**src/rtl/mem_port_arbiter.sv**
```systemverilog
// mem_port_arbiter
//   Two-requester round-robin arbiter in front of a single memory port.
//   Requester 0 is instruction fetch and requester 1 is load/store.
//   Each grant holds the port until mem_ready arrives or a wait timeout expires.
//   At least one IDLE cycle always separates two grants.
//
// Ports
//   clk, rst                   clock, asynchronous active-high reset
//   req0/1, addr0/1, wdata0/1, we0/1
//                              per-requester access request and payload
//   gnt0/1                     grant status (one-hot or zero)
//   sel                        shared mux select (0 = req 0, 1 = req 1)
//   mem_valid/addr/wdata/we    shared memory port
//   mem_ready, mem_rdata       memory completion and read data
//   done0/1, err0/1            completion / timeout-abort pulses
//   rdata                      mem_rdata passed straight through

// Per-requester status decode: turns "this lane owns the port" into
// grant, completion and timeout pulses.
module mem_port_arbiter_lane (
  input  logic granted,
  input  logic mem_ready,
  input  logic timeout_hit,
  output logic gnt,
  output logic done,
  output logic err
);
  assign gnt  = granted;
  assign done = granted & mem_ready;
  // A ready in the timeout cycle wins: completion, not abort.
  assign err  = granted & ~mem_ready & timeout_hit;
endmodule

module mem_port_arbiter #(
  parameter int WIDTH   = 32,
  parameter int TIMEOUT = 15
) (
  input  logic             clk,
  input  logic             rst,
  input  logic             req0,
  input  logic             req1,
  input  logic [WIDTH-1:0] addr0,
  input  logic [WIDTH-1:0] addr1,
  input  logic [WIDTH-1:0] wdata0,
  input  logic [WIDTH-1:0] wdata1,
  input  logic             we0,
  input  logic             we1,
  output logic             gnt0,
  output logic             gnt1,
  output logic             sel,
  output logic             mem_valid,
  output logic [WIDTH-1:0] mem_addr,
  output logic [WIDTH-1:0] mem_wdata,
  output logic             mem_we,
  input  logic             mem_ready,
  input  logic [WIDTH-1:0] mem_rdata,
  output logic             done0,
  output logic             done1,
  output logic             err0,
  output logic             err1,
  output logic [WIDTH-1:0] rdata
);
  localparam int NUM_LANES = 2;
  // cnt only ever reaches TIMEOUT-1, so clog2(TIMEOUT) bits suffice.
  localparam int CNT_W = (TIMEOUT > 2) ? $clog2(TIMEOUT) : 1;
  localparam logic [CNT_W-1:0] CNT_LAST = CNT_W'(TIMEOUT - 1);

  typedef struct packed {
    logic [WIDTH-1:0] addr;
    logic [WIDTH-1:0] wdata;
    logic             we;
  } req_t;

  typedef enum logic [1:0] {IDLE = 2'd0, BUSY0 = 2'd1, BUSY1 = 2'd2} state_t;

  state_t           state, state_n;
  logic             last;
  logic             sel_q;
  logic [CNT_W-1:0] cnt;
  logic             grant;
  logic             win;
  logic             busy;
  logic             timeout_hit;

  req_t [NUM_LANES-1:0] reqs;
  req_t                 cur;
  logic [NUM_LANES-1:0] lane_granted, lane_gnt, lane_done, lane_err;

  assign reqs[0] = '{addr: addr0, wdata: wdata0, we: we0};
  assign reqs[1] = '{addr: addr1, wdata: wdata1, we: we1};
  assign cur     = reqs[sel_q];

  assign busy        = (state != IDLE);
  assign timeout_hit = (cnt == CNT_LAST);

  // Next state. In IDLE a tie goes to the requester that did not win last.
  always_comb begin
    state_n = state;
    grant   = 1'b0;
    win     = sel_q;
    unique case (state)
      IDLE: begin
        if (req0 | req1) begin
          grant   = 1'b1;
          win     = (req0 & req1) ? ~last : req1;
          state_n = win ? BUSY1 : BUSY0;
        end
      end
      BUSY0, BUSY1: begin
        // Always return through IDLE; no BUSY-to-BUSY handoff.
        if (mem_ready || timeout_hit) state_n = IDLE;
      end
      default: state_n = IDLE;
    endcase
  end

  always_ff @(posedge clk or posedge rst) begin
    if (rst) begin
      state <= IDLE;
      last  <= 1'b1;   // requester 0 wins the first tie
      sel_q <= 1'b0;
      cnt   <= '0;
    end else begin
      state <= state_n;
      if (grant) begin
        last  <= win;
        sel_q <= win;
        cnt   <= '0;
      end else if (busy && !mem_ready && !timeout_hit) begin
        cnt <= cnt + CNT_W'(1);
      end
    end
  end

  assign lane_granted = {state == BUSY1, state == BUSY0};

  for (genvar i = 0; i < NUM_LANES; i++) begin : g_lane
    mem_port_arbiter_lane u_lane (
      .granted     (lane_granted[i]),
      .mem_ready   (mem_ready),
      .timeout_hit (timeout_hit),
      .gnt         (lane_gnt[i]),
      .done        (lane_done[i]),
      .err         (lane_err[i])
    );
  end

  assign gnt0  = lane_gnt[0];
  assign gnt1  = lane_gnt[1];
  assign done0 = lane_done[0];
  assign done1 = lane_done[1];
  assign err0  = lane_err[0];
  assign err1  = lane_err[1];

  // sel is a register, so it holds the last owner through IDLE and
  // already points at the new owner in the first BUSY cycle.
  assign sel       = sel_q;
  assign mem_valid = busy;
  assign mem_addr  = cur.addr;
  assign mem_wdata = cur.wdata;
  assign mem_we    = busy & cur.we;
  assign rdata     = mem_rdata;
endmodule

```
**config.mk**
```make
export PLATFORM = ihp-sg13g2
export DESIGN_NAME = mem_port_arbiter
export DESIGN_NICKNAME = d
export VERILOG_FILES = /design/src/rtl/mem_port_arbiter.sv
export SDC_FILE = /design/constraint.sdc
export NUM_CORES = 1
export LEC_CHECK = 0
export BUFFER_PORTS_ARGS = -buffer_cell sg13g2_buf_1
export CAP_MARGIN = 20
export CELL_PAD_IN_SITES_DETAIL_PLACEMENT = 1
export CELL_PAD_IN_SITES_GLOBAL_PLACEMENT = 2
export CORE_ASPECT_RATIO = 0.7
export CORE_MARGIN = 17
export CORE_UTILIZATION = 13
export DETAILED_ROUTE_END_ITERATION = 6
export GPL_TIMING_DRIVEN = 0
export PLACE_DENSITY_LB_ADDON = 0.1
export SLEW_MARGIN = 25
export SYNTH_ARGS = -nofsm -noshare
export SYNTH_HDL_FRONTEND = slang
export SYNTH_SLANG_ARGS = --single-unit
```
**constraint.sdc**
```tcl
create_clock -name clk -period 1 [get_ports clk]
set_input_delay 0.1 -clock clk [delete_from_list [all_inputs] [get_ports clk]]
set_output_delay 0.1 -clock clk [all_outputs]
set_load 0.02 [all_outputs]
```
==> results by stage, run 1 <==
Outcome:
- The run finished with clean final reports.

Global route:
- The most heavily used metal layer in global routing is Metal2.
- The Metal2 usage in global routing is between 10% and 20%.
- The Metal3 global-route usage is 10.55%.
- The initial antenna violation count is 0.
- The aggregate global-route resource usage is 6.227%.
- The first global-routing pass estimated a little under 20 mm of wire.
- For this run, global-route usage on Metal4 was measured as 0%.
- The number of global-route vias before repair is between 2k and 2.5k.
- The pin count of the biggest net entering global routing is 9.
- After global routing the overflow that remains totals 0.

Drt:
- The post-detailed-route DRC marker count is 0.
- The via density per instance is roughly 4.6.
- The count of antenna-violating nets left after detailed routing is 0.
- The pre-antenna-repair detailed-routing pass consisted of 4 iterations.
- The wire length after detailed routing is between 10 and 15 mm.
- Dividing the detail-routed wire length by the instance count gives roughly 34 microns.
- The final route contains roughly 1.9k vias.
- The first routing iteration left 27 violations.

Floorplan:
- The die is between 100 and 150 microns tall.
- The core box area is roughly 18000 sq um.
- The number of standard-cell rows in the floorplan is 29.
- Once the floorplan was initialized, standard cells occupied between 10% and 20% of the core.
- In this run the horizontal extent of the chip is 197.0 microns.
- The floorplan step defined a die boundary enclosing ~29000 sq um.
- approximately 270 I/O pins were placed.
- Across the placement rows, the number of tap cells is 0.

Clocking:
- The later-pin clock latency in the skew report is roughly 120 ps.
- The TritonCTS buffer count is 3.
- Buffers inserted to repair hold after CTS numbered 0.
- TritonCTS built the clock tree.
- CTS built an H-tree with a depth of 1.
- In this run the deepest clock path goes through 2 buffers.
- Counting every sink on the clock net gives 8.
- The buffer cell driving the clock tree root is sg13g2_buf_8.
- The clock-pin slew on the worst setup and hold paths is around 20 ps.

STA:
- The final critical-path required period is around 1000 ps.
- The final hold violation count is 0.
- The fraction of the cycle the final worst path needs is 99.26%.
- The total of endpoints with negative setup slack in the final report is 0.
- The sum of negative setup slack is 0 ps.
- The worst pin sits at a relative slew slack of 89.52%.
- The tightest hold path in the finished design has a slack of between 200 and 250 ps.
- On the final layout, the worst clock skew is just under 0.7 ps.
- For the pin with the worst max-slew slack, the measured transition is 262.9 ps.
- The maximum clock frequency is 1.007 GHz.
- Setup repair after global routing could not meet its margin everywhere.
- The number of max-fanout violations in the final report came to 0.
- The max-slew violation count is 0.

Setup path:
- The number of buffers and inverters on the critical path is 5.
- The start point of the critical path is sel.
- The required time at the endpoint of the critical path is roughly 900 ps.
- The slowest stage of the critical path is the sg13g2_dfrbpq_2 cell.
- STA classifies the critical path startpoint as a flip-flop.
- The largest stage delay on the critical path is 210 ps.
- In this run the critical register-to-register path is launched from state[1].
- Among cell families on the critical path, the largest total delay comes from buffers and inverters.
- The signal on the critical path passes through buf_8 > buf_16 > buf_16 > buf_16 > mux2_1 > buf_8.
- STA classifies the critical path endpoint as a primary output.
- The setup path with the least slack is of type flip-flop to primary output.
- The most used cell along the critical path is sg13g2_buf_16.
- The arrival time reported for the critical path endpoint is about 890 ps.
- The highest net fanout along the worst path is 8.

Synthesis:
- The synthesized design contains 8 register bits.
- The mean area per synthesized cell is 14.56 sq um.
- The post-synthesis instance area is roughly 2400 sq um.
- Counting every net in the synthesized netlist gives 333.
- Synthesis handed over a netlist of between 150 and 200 instances.
- For this run, the number of Yosys warnings is 1.
- The share of synthesized area occupied by flip-flops and latches is around 16%.
- The number of different library cells in the post-synthesis netlist is 22.

Pwr:
- The total power after layout is a little over 0.005 W.
- VDD sags by at most 8997 uV.
- In this run the power density over the cells is 1042 nW/um^2.
- The leakage power summed over all cells is about 800 nW.

Cells and area:
- In the layout the commonest cells are sg13g2_buf_1 (229), sg13g2_mux2_1 (67), sg13g2_buf_2 (37).
- The filler cells instantiated in the layout total around 1.4k.
- The number of antenna diodes in the final layout is 0.
- In the final layout, the multi-input gates occupy approximately 1600 sq um.
- The sequential standard cell area is slightly below 400 sq um.
- Cells fill a little over a quarter of the core in the end.
- The count of nets after finishing is 589.
- Of the cells placed in the final design, the portion with a size suffix greater than 1 is ~18%.
- The area growth from synthesis to final layout is 101.8%.
- The most common cell after layout, fill and taps aside is sg13g2_buf_1.

Worst hold path:
- The critical hold path startpoint is req1.
- The tightest min-delay check is of the input pin to flip-flop type.

Place:
- The HPWL after detailed placement is approximately 14 mm.
- Port buffering added 239 buffers.
- The global placement routability congestion is around 0.56.

Run:
- Across the run, the number of max-cap violations was 0.
layout make-up:
cell class / instances / area share (%)
timing repair buffer: 253 / 47.40
buffer: 38 / 8.408
clock buffer: 3 / 1.451
multi-input combinational: 110 / 33.59
sequential: 8 / 8.073
inverter: 8 / 1.079
cell usage after synthesis, drive strengths merged:
cell     n  area (sq um)
or2      1         9.072
nand2b   5         45.36
nand2    5         36.29
dfrbpq   8         391.9
nor2     3         25.40
a21oi    7         63.50
a221oi   1         14.52
buf     40         362.9
nand3    5         45.36
mux2    67          1216
nand3b   1         12.70
inv      8         48.99
nor4     2         21.77
o21ai    4         36.29
a22oi    1         10.85
nor2b    5         48.99
and2     3         27.22
report_power, final:
group / internal [W] / switching (W) / total, W
combinational: 0.00230 / 0.00176 / 0.00406
sequential: 0.000606 / 0.000102 / 0.000708
clock: 0.000220 / 0.0000898 / 0.000311
total: 0.00313 / 0.00195 / 0.00508
kinds of logic (layout without fill, tap and decap cells):
logic type,count (synthesis),count (layout),synth area share [%]
and+or+nand+nor,30,30,11.26
buffers and inverters,48,302,17.04
DFF,8,8,16.22
AOI/OAI and AO/OA,13,13,5.179
muxes,67,67,50.30
path summary, 6_finish.rpt:
path	to	slack [ps]	cells past startpoint
max	mem_addr[6]	7	6
min in group asynchronous	cnt[2]	400	2
max in group asynchronous	sel	580	2
min	sel	200	3
min reg2reg	last	300	2
max reg2reg	cnt[2]	110	5
routing by layer:
layer | vias to the layer above | routed length (microns)
Metal1 | 1067 | -
Metal4 | 0 | 22
Metal2 | 858 | 7625
Metal5 | - | 0
Metal3 | 6 | 6789
flip-flops by register name, summed over array words and instances, names as in the netlist:
name   flops
cnt        4
sel        1
last       1
state      2
worst min-delay path: cells and delay by family:
| kind | cells | cell delay [ps] |
|---|---|---|
| simple gates | 2 | 100 |
| buf+inv | 1 | 90 |
per-stage QoR:
stage	instances	setup slack, ps	instance area [sq um]
floorplan	166	182.1	2417
global placement	405	93.19	4151
detailed placement	414	-438.6	4217
CTS	421	-21.88	4830
global route	420	-58.52	4877
finish	420	7.366	4877
timing repair:
item                                    CTS  global route
gates resized for setup                  84            12
endpoints found under the setup margin   57            55
setup buffers                             5             0
endpoints found under the hold margin     0             0
(Power assumes the default switching activity.)
==> inputs of run 2 (changes only) <==
--- a/config.mk
+++ b/config.mk
@@ -5,14 +5,14 @@
 export SDC_FILE = /design/constraint.sdc
 export NUM_CORES = 1
 export LEC_CHECK = 0
-export BUFFER_PORTS_ARGS = -buffer_cell sg13g2_buf_1
 export CAP_MARGIN = 20
 export CELL_PAD_IN_SITES_DETAIL_PLACEMENT = 1
 export CELL_PAD_IN_SITES_GLOBAL_PLACEMENT = 2
 export CORE_ASPECT_RATIO = 0.7
 export CORE_MARGIN = 17
-export CORE_UTILIZATION = 13
+export CORE_UTILIZATION = 28
 export DETAILED_ROUTE_END_ITERATION = 6
+export DONT_BUFFER_PORTS = 1
 export GPL_TIMING_DRIVEN = 0
 export PLACE_DENSITY_LB_ADDON = 0.1
 export SLEW_MARGIN = 25
==> run 2 against run 1 <==
The flow now finishes with violations (negative setup slack). First-iteration DRC count up 78%. Global-route usage up 1.3 points. Core utilization up 10 points. Critical path depth unchanged. Final area down 35%. Via count down 37%. Combinational power down 9.4%. Fmax down 7.8%. Clock skew about the same. Sequential share of layout area up 4.4 points. Routed wire length down 31%. Critical path type unchanged. Critical endpoint is now mem_addr[14]. Largest cell class is now multi-input gates.
==> results by stage, run 2 (synthesis gave the netlist of run 1 again) <==
Outcome:
- The flow ran to the end, but the final reports show violations.
- The final reports fail on negative setup slack.

Global route:
- The aggregate global-route resource usage is 7.524% (+1.3 points).
- The remaining global-route overflow was 0 (unchanged).
- The number of global-route vias before repair came to 1346 (-38%).
- The initial antenna violation count was 0 (unchanged).
- The pin count of the biggest net entering global routing is 11 (+2).
- The wire length of the first global-routing pass came to 13.29 mm (-33%).

Clocking:
- The clock-pin slew on the worst setup and hold paths is 40 ps (+20 ps).
- The later-pin clock latency in the skew report was 160 ps (+40 ps).
- The number of H-tree levels is 1 (unchanged).
- The buffer levels on the longest clock path is 2 (unchanged).
- The TritonCTS buffer count is 3 (unchanged).
- The number of sinks handled by clock tree synthesis was 8 (unchanged).
- The count of hold buffers inserted by post-cts repair is 0 (unchanged).
- TritonCTS built the clock tree.
- The buffer cell driving the clock tree root is sg13g2_buf_4.

Cells and area:
- The register ranked first by flip-flop count is cnt.
- The number of inserted filler cells in the final layout is 559 (-60%).
- The number of flip-flops under the largest register name is 4 (unchanged).
- The share of layout cells above drive strength 1 is 53.04% (+35 points).
- From synthesis to final layout, the design area changed by 30.56%.
- The number of antenna repair diodes came to 0 (unchanged).
- The utilization after layout is 37.80% (+10 points).
- The library cells used most frequently in the layout, excluding fill and tap cells, are sg13g2_mux2_2 (63), sg13g2_buf_1 (33), sg13g2_buf_16 (12).
- The largest registers in the layout are cnt: 4 flops, state: 2 flops.
- The most common cell after layout, fill and taps aside is sg13g2_mux2_2.
- The count of nets after finishing came to 350 (-41%).

Floorplan:
- The I/O pin count is 272 (unchanged).
- The initial standard-cell utilization of the core is 28.96% (+15 points).
- The number of tap instances is 0 (unchanged).
- The die outline width came to 145.0 microns (-26%).
- The core box area is 8346 sq um (-53%).
- The number of standard-cell rows in the floorplan was 20 (-31%).
- The die footprint is 16210 sq um (-44%).
- The die outline height is 111.7 microns (-25%).

STA:
- The final hold violation count came to 0 (unchanged).
- The sum of negative setup slack came to -2114 ps (-2114 ps).
- The total of endpoints with negative setup slack in the final report is 55 (+55).
- The measured slew at the worst slew-check pin came to 450.2 ps (+187.3 ps).
- The worst slew slack as a fraction of its limit was 82.05% (-7.5 points).
- Setup repair after global routing could not meet its margin everywhere.
- The final-layout worst hold slack was 46.20 ps (-155.7 ps).
- The maximum clock frequency is 0.9292 GHz (-7.8%).
- The final critical-path required period was 1076 ps (+83.55 ps).
- The max-slew violation count is 0 (unchanged).
- The fraction of the cycle the final worst path needs came to 107.6% (+8.4 points).
- The number of max-fanout violations in the final report is 0 (unchanged).
- The worst clock skew on the final layout is 0.4663 ps (-0.2287 ps).
- The worst-case setup margin in the final layout is -76.18 ps (-83.55 ps).

Place:
- The detailed placer's ending HPWL is 9.105 mm (-33%).
- The global placement routability congestion is 0.7717 (+37%).
- The post-placement worst setup slack is -402.2 ps (+36.37 ps).
- The count of buffers from port buffering is 0 (-100%).

Setup path:
- The critical path is of the flip-flop to primary output type.
- Walking the worst path, the cells encountered are buf_8 > buf_16 > buf_16 > buf_16 > buf_16 > mux2_2.
- The arrival time reported for the critical path endpoint is 980 ps (+90 ps).
- The most used cell along the critical path is sg13g2_buf_16.
- The required time at the endpoint of the critical path is 900 ps (about the same).
- The number of cell instances on the worst register-to-register path came to 5 (unchanged).
- The cell with the biggest individual delay on the critical path is sg13g2_dfrbpq_2.
- The launching element type of the critical path is a flip-flop.
- The largest stage delay on the critical path was 230 ps (+20 ps).
- The highest net fanout along the worst path is 8 (unchanged).
- The sort of element at the end of the critical path is a primary output.

Pwr:
- The total power after layout came to 0.004576 W (-10%).
- The power per standard cell area came to 1450 nW/um^2 (+39%).
- The peak supply drop is 7581 uV (-16%).
- The leakage power summed over all cells was 345.6 nW (-57%).

Drt:
- The routed length on Metal4 was 56 microns (+150%).
- The number of iterations in the first detailed-routing pass is 4 (unchanged).
- The count of vias placed by the detailed router is 1218 (-37%).
- The number of DRC markers in iteration 0 came to 48 (+78%).
- The count of antenna-violating nets left after detailed routing is 0 (unchanged).
- The post-detailed-route DRC marker count is 0 (unchanged).
- The detailed-routing wirelength on Metal2 came to 4.993 mm (-35%).
- The routed wirelength normalized by instance count was 54.88 microns (+60%).
- The routed length on Metal3 is 4.883 mm (-28%).
- The wire length after detailed routing is 9.933 mm (-31%).
- The via density per instance was 6.729 (+46%).

Worst hold path:
- The worst hold path belongs to the class input pin to flip-flop.
- The cell depth of the worst min-delay path was 2 (-1).

Run:
- The max capacitance violation total is 0 (unchanged).
run 2: where the power goes:
group / switching [W] / internal (W)
Sequential: 0.000108 / 0.000605
Combinational: 0.00152 / 0.00216
Clock: 0.0000758 / 0.000110
run 2: repair_timing:
action                     in CTS  in global routing
setup endpoints to repair      68                 69
setup buffers                   3                  1
hold endpoints to repair        0                  0
resized for setup              87                 33
pin swaps                       0                  1
run 2: layout make-up:
type | instances | area, sq um | area share, %
inverter | 8 | 52.62 | 1.668
timing repair buffer | 12 | 411.9 | 13.05
buffer | 40 | 508.0 | 16.10
multi-input combinational | 110 | 1745 | 55.32
sequential | 8 | 393.7 | 12.48
clock buffer | 3 | 43.55 | 1.380
run 2: per-stage QoR:
stage | cell area (sq um) | std cells
after floorplan | 2417 | 166
after global placement | 2417 | 166
after detailed placement | 2439 | 169
after CTS | 2814 | 175
after global routing | 3155 | 181
final | 3155 | 181
run 2: worst paths after layout:
check	from	end	slack (ps)
max	sel	mem_addr[14]	-80
min	req1	sel	50
min reg2reg	last	last	330
min in group asynchronous	rst	cnt[3]	270
max reg2reg	state[1]	cnt[3]	70
max in group asynchronous	rst	state[0]	710
run 2: routing by layer:
metal   vias to the layer above  track usage, %  share of wire (%)
Metal1                      588               -                  -
Metal2                      622           17.75                 50
Metal3                        8           12.98                 49
Metal4                        0               0               0.56
Metal5                        -               0                  0
run 2: worst max-delay path, delay by kind of cell, from the launching register on:
kind,cells,cell delay [ps]
buffers and inverters,5,380
flip-flops,1,230
multiplexers,1,210
==> inputs of run 3 (changes only) <==
--- a/config.mk
+++ b/config.mk
@@ -14,7 +14,7 @@
 export DETAILED_ROUTE_END_ITERATION = 6
 export DONT_BUFFER_PORTS = 1
 export GPL_TIMING_DRIVEN = 0
-export PLACE_DENSITY_LB_ADDON = 0.1
+export PLACE_DENSITY = 0.82
 export SLEW_MARGIN = 25
 export SYNTH_ARGS = -nofsm -noshare
 export SYNTH_HDL_FRONTEND = slang
==> run 3 against run 2 <==
The flow still finishes with violations (negative setup slack). Global-route usage grew 0.75 points. Setup slack got worse by 3.1 ps. Worst hold slack better by 2.5 ps. Highest routed layer unchanged.
==> results by stage, run 3 (synthesis gave the netlist of run 1 again) <==
Outcome:
- The flow ran to the end, but the final reports show violations.
- The checks that failed: negative setup slack.

Cells and area:
- The number of flip-flops under the largest register name is 4 (unchanged).
- The share of layout cells above drive strength 1 is 53.51% (+0.47 points).
- The count of nets after finishing came to 354 (+1.1%).
- The largest registers in the layout are cnt: 4 flops, state: 2 flops.
- The number of antenna repair diodes is 0 (unchanged).
- The area growth from synthesis to final layout is 28.30%.
- The area occupied by multi-input gates is 1773 sq um (+1.6%).
- The post-route standard cell area excluding fillers is 3101 sq um (-1.7%).
- Leaving out fill and tap cells, the most frequent cells in the layout are sg13g2_mux2_2 (62), sg13g2_buf_1 (39), sg13g2_buf_16 (8).
- The number of inserted filler cells in the final layout is 576 (+3.0%).
- The most common cell after layout, fill and taps aside is sg13g2_mux2_2.
- The number of standard cells in the layout, taps in and fillers out came to 185 (+2.2%).
- The register ranked first by flip-flop count is cnt.
- The sequential standard cell area was 397.4 sq um (+0.92%).

Clocking:
- The TritonCTS buffer count came to 3 (unchanged).
- The later-pin clock latency in the skew report came to 160 ps (about the same).
- The buffer cell driving the clock tree root is sg13g2_buf_4.
- The number of H-tree levels is 1 (unchanged).
- The clock-pin slew on the worst setup and hold paths is 30 ps (about the same).
- The count of hold buffers inserted by post-cts repair is 0 (unchanged).
- The buffer levels on the longest clock path is 2 (unchanged).
- The number of sinks handled by clock tree synthesis is 8 (unchanged).
- The clock tree from TritonCTS is done.

Run:
- The max capacitance violation total was 0 (unchanged).

Global route:
- The aggregate global-route resource usage is 8.273% (+0.75 points).
- The initial antenna violation count is 0 (unchanged).
- The remaining global-route overflow came to 0 (unchanged).
- The pin count of the biggest net entering global routing was 11 (unchanged).
- The number of global-route vias before repair is 1340 (-0.45%).
- The wire length of the first global-routing pass is 14.39 mm (+8.3%).

Place:
- The detailed placer's ending HPWL is 9.613 mm (+5.6%).
- The post-placement worst setup slack is -459.7 ps (-57.42 ps).
- The cell area after placement is 2460 sq um (+0.89%).
- The count of buffers from port buffering is 0 (unchanged).
- The global placement routability congestion is 0.7373 (-4.5%).
- The cell count after placement is 172 (+1.8%).

STA:
- The worst-case setup margin in the final layout is -79.25 ps (-3.071 ps).
- The worst slew slack as a fraction of its limit is 89.84% (+7.8 points).
- The total of endpoints with negative setup slack in the final report was 53 (-3.6%).
- The number of max-fanout violations in the final report is 0 (unchanged).
- The max-slew violation count is 0 (unchanged).
- The final critical-path required period is 1079 ps (+3.071 ps).
- The final hold violation count is 0 (unchanged).
- The measured slew at the worst slew-check pin is 254.8 ps (-195.4 ps).
- The fraction of the cycle the final worst path needs is 107.9% (+0.31 points).
- The maximum clock frequency came to 0.9266 GHz (-0.28%).
- Setup repair after global routing could not meet its margin everywhere.
- The worst clock skew on the final layout is 4.639 ps (+4.173 ps).
- The final-layout worst hold slack is 48.72 ps (+2.523 ps).

Floorplan:
- The I/O pin count came to 272 (unchanged).
- The die outline height was 111.7 microns (unchanged).
- The number of tap instances is 0 (unchanged).
- The die footprint was 16210 sq um (unchanged).
- The initial standard-cell utilization of the core is 28.96% (unchanged).
- The number of standard-cell rows in the floorplan is 20 (unchanged).
- The core box area is 8346 sq um (unchanged).
- The die outline width is 145.0 microns (unchanged).

Drt:
- The wire length after detailed routing is 10.90 mm (+9.7%).
- The count of antenna-violating nets left after detailed routing is 0 (unchanged).
- The number of iterations in the first detailed-routing pass is 4 (unchanged).
- The via density per instance is 6.768 (+0.57%).
- The number of DRC markers in iteration 0 came to 43 (-10%).
- The post-detailed-route DRC marker count is 0 (unchanged).
- The count of vias placed by the detailed router is 1252 (+2.8%).
- The routed wirelength normalized by instance count is 58.91 microns (+7.3%).

Pwr:
- The power per standard cell area is 1436 nW/um^2 (-0.97%).
- The leakage power summed over all cells is 342.3 nW (-0.97%).
- The peak supply drop was 12630 uV (+67%).

Setup path:
- The worst setup path is captured at a primary output.
- The critical path is of the flip-flop to primary output type.
- The required time at the endpoint of the critical path is 900 ps (about the same).
- The launching element type of the critical path is a flip-flop.
- The arrival time reported for the critical path endpoint is 980 ps (about the same).
- The highest net fanout along the worst path is 8 (unchanged).

Worst hold path:
- The worst hold path belongs to the class input pin to flip-flop.
[run 3: changes by cell type in the layout (fill, tap and decap cells not counted), moves of 2 or more]
| cell | delta |
|---|---|
| sg13g2_dfrbpq_1 | -2 |
| sg13g2_buf_16 | -4 |
| sg13g2_nor4_2 | +2 |
| sg13g2_dfrbpq_2 | +2 |
| sg13g2_nor4_1 | -2 |
| sg13g2_buf_1 | +6 |
| sg13g2_buf_8 | +2 |
[run 3: final timing paths]
| kind | start | to | slack [ps] | cells past startpoint |
|---|---|---|---|---|
| worst max-delay path | sel | mem_addr[21] | -80 | 6 |
| worst min-delay path | req1 | sel | 50 | 2 |
| worst max register to register | state[0] | cnt[3] | 110 | 5 |
| worst min register to register | last | last | 300 | 2 |
| max in group asynchronous | rst | cnt[3] | 700 | 1 |
| min in group asynchronous | rst | state[1] | 270 | 1 |
[run 3: metrics by stage]
stage / TNS (ps) / util [%] / total power, W
2_1_floorplan: 0 / - / 0.002839
3_3_place_gp: 0 / 28.96 / 0.003176
3_5_place_dp: -11810 / 29.48 / 0.003247
4_1_cts: -3377 / 36.15 / 0.004323
5_1_grt: -5309 / 37.15 / 0.004646
6_report: -2692 / 37.15 / 0.004454
[run 3: cell type report]
class                   instances  share of cell area, %
plain buffers                  39                  14.92
flip-flops and latches          8                  12.81
multi-input cells             110                  57.17
clock buffers                   3                  1.404
inverters                       8                  1.697
repair buffers                 17                  12.00
[run 3: power breakdown]
part | switching [W] | internal [W]
combinational | 0.00156 | 0.00199
clock | 0.0000699 | 0.000110
sequential | 0.000113 | 0.000613
total | 0.00174 | 0.00271
[run 3: critical path, cell delays in order, from the launching register on]
cell             delay, ps
sg13g2_dfrbpq_2        230
sg13g2_buf_8           100
sg13g2_buf_16           70
sg13g2_buf_16           70
sg13g2_buf_8            70
sg13g2_buf_16           70
sg13g2_mux2_2          210
[run 3: routing by layer]
metal | up-vias | global-route usage, % | wire, microns
Metal5 | - | 0 | 0
Metal4 | 0 | 0.05926 | 58
Metal3 | 14 | 13.82 | 5084
Metal2 | 647 | 20.09 | 5755
Metal1 | 591 | - | -
[run 3: what timing repair did]
item / in CTS / in global routing
endpoints found under the setup margin: 68 / 70
setup buffers: 6 / 4
cloned: 0 / 0
pin swaps: 0 / 3
gates resized for setup: 96 / 15
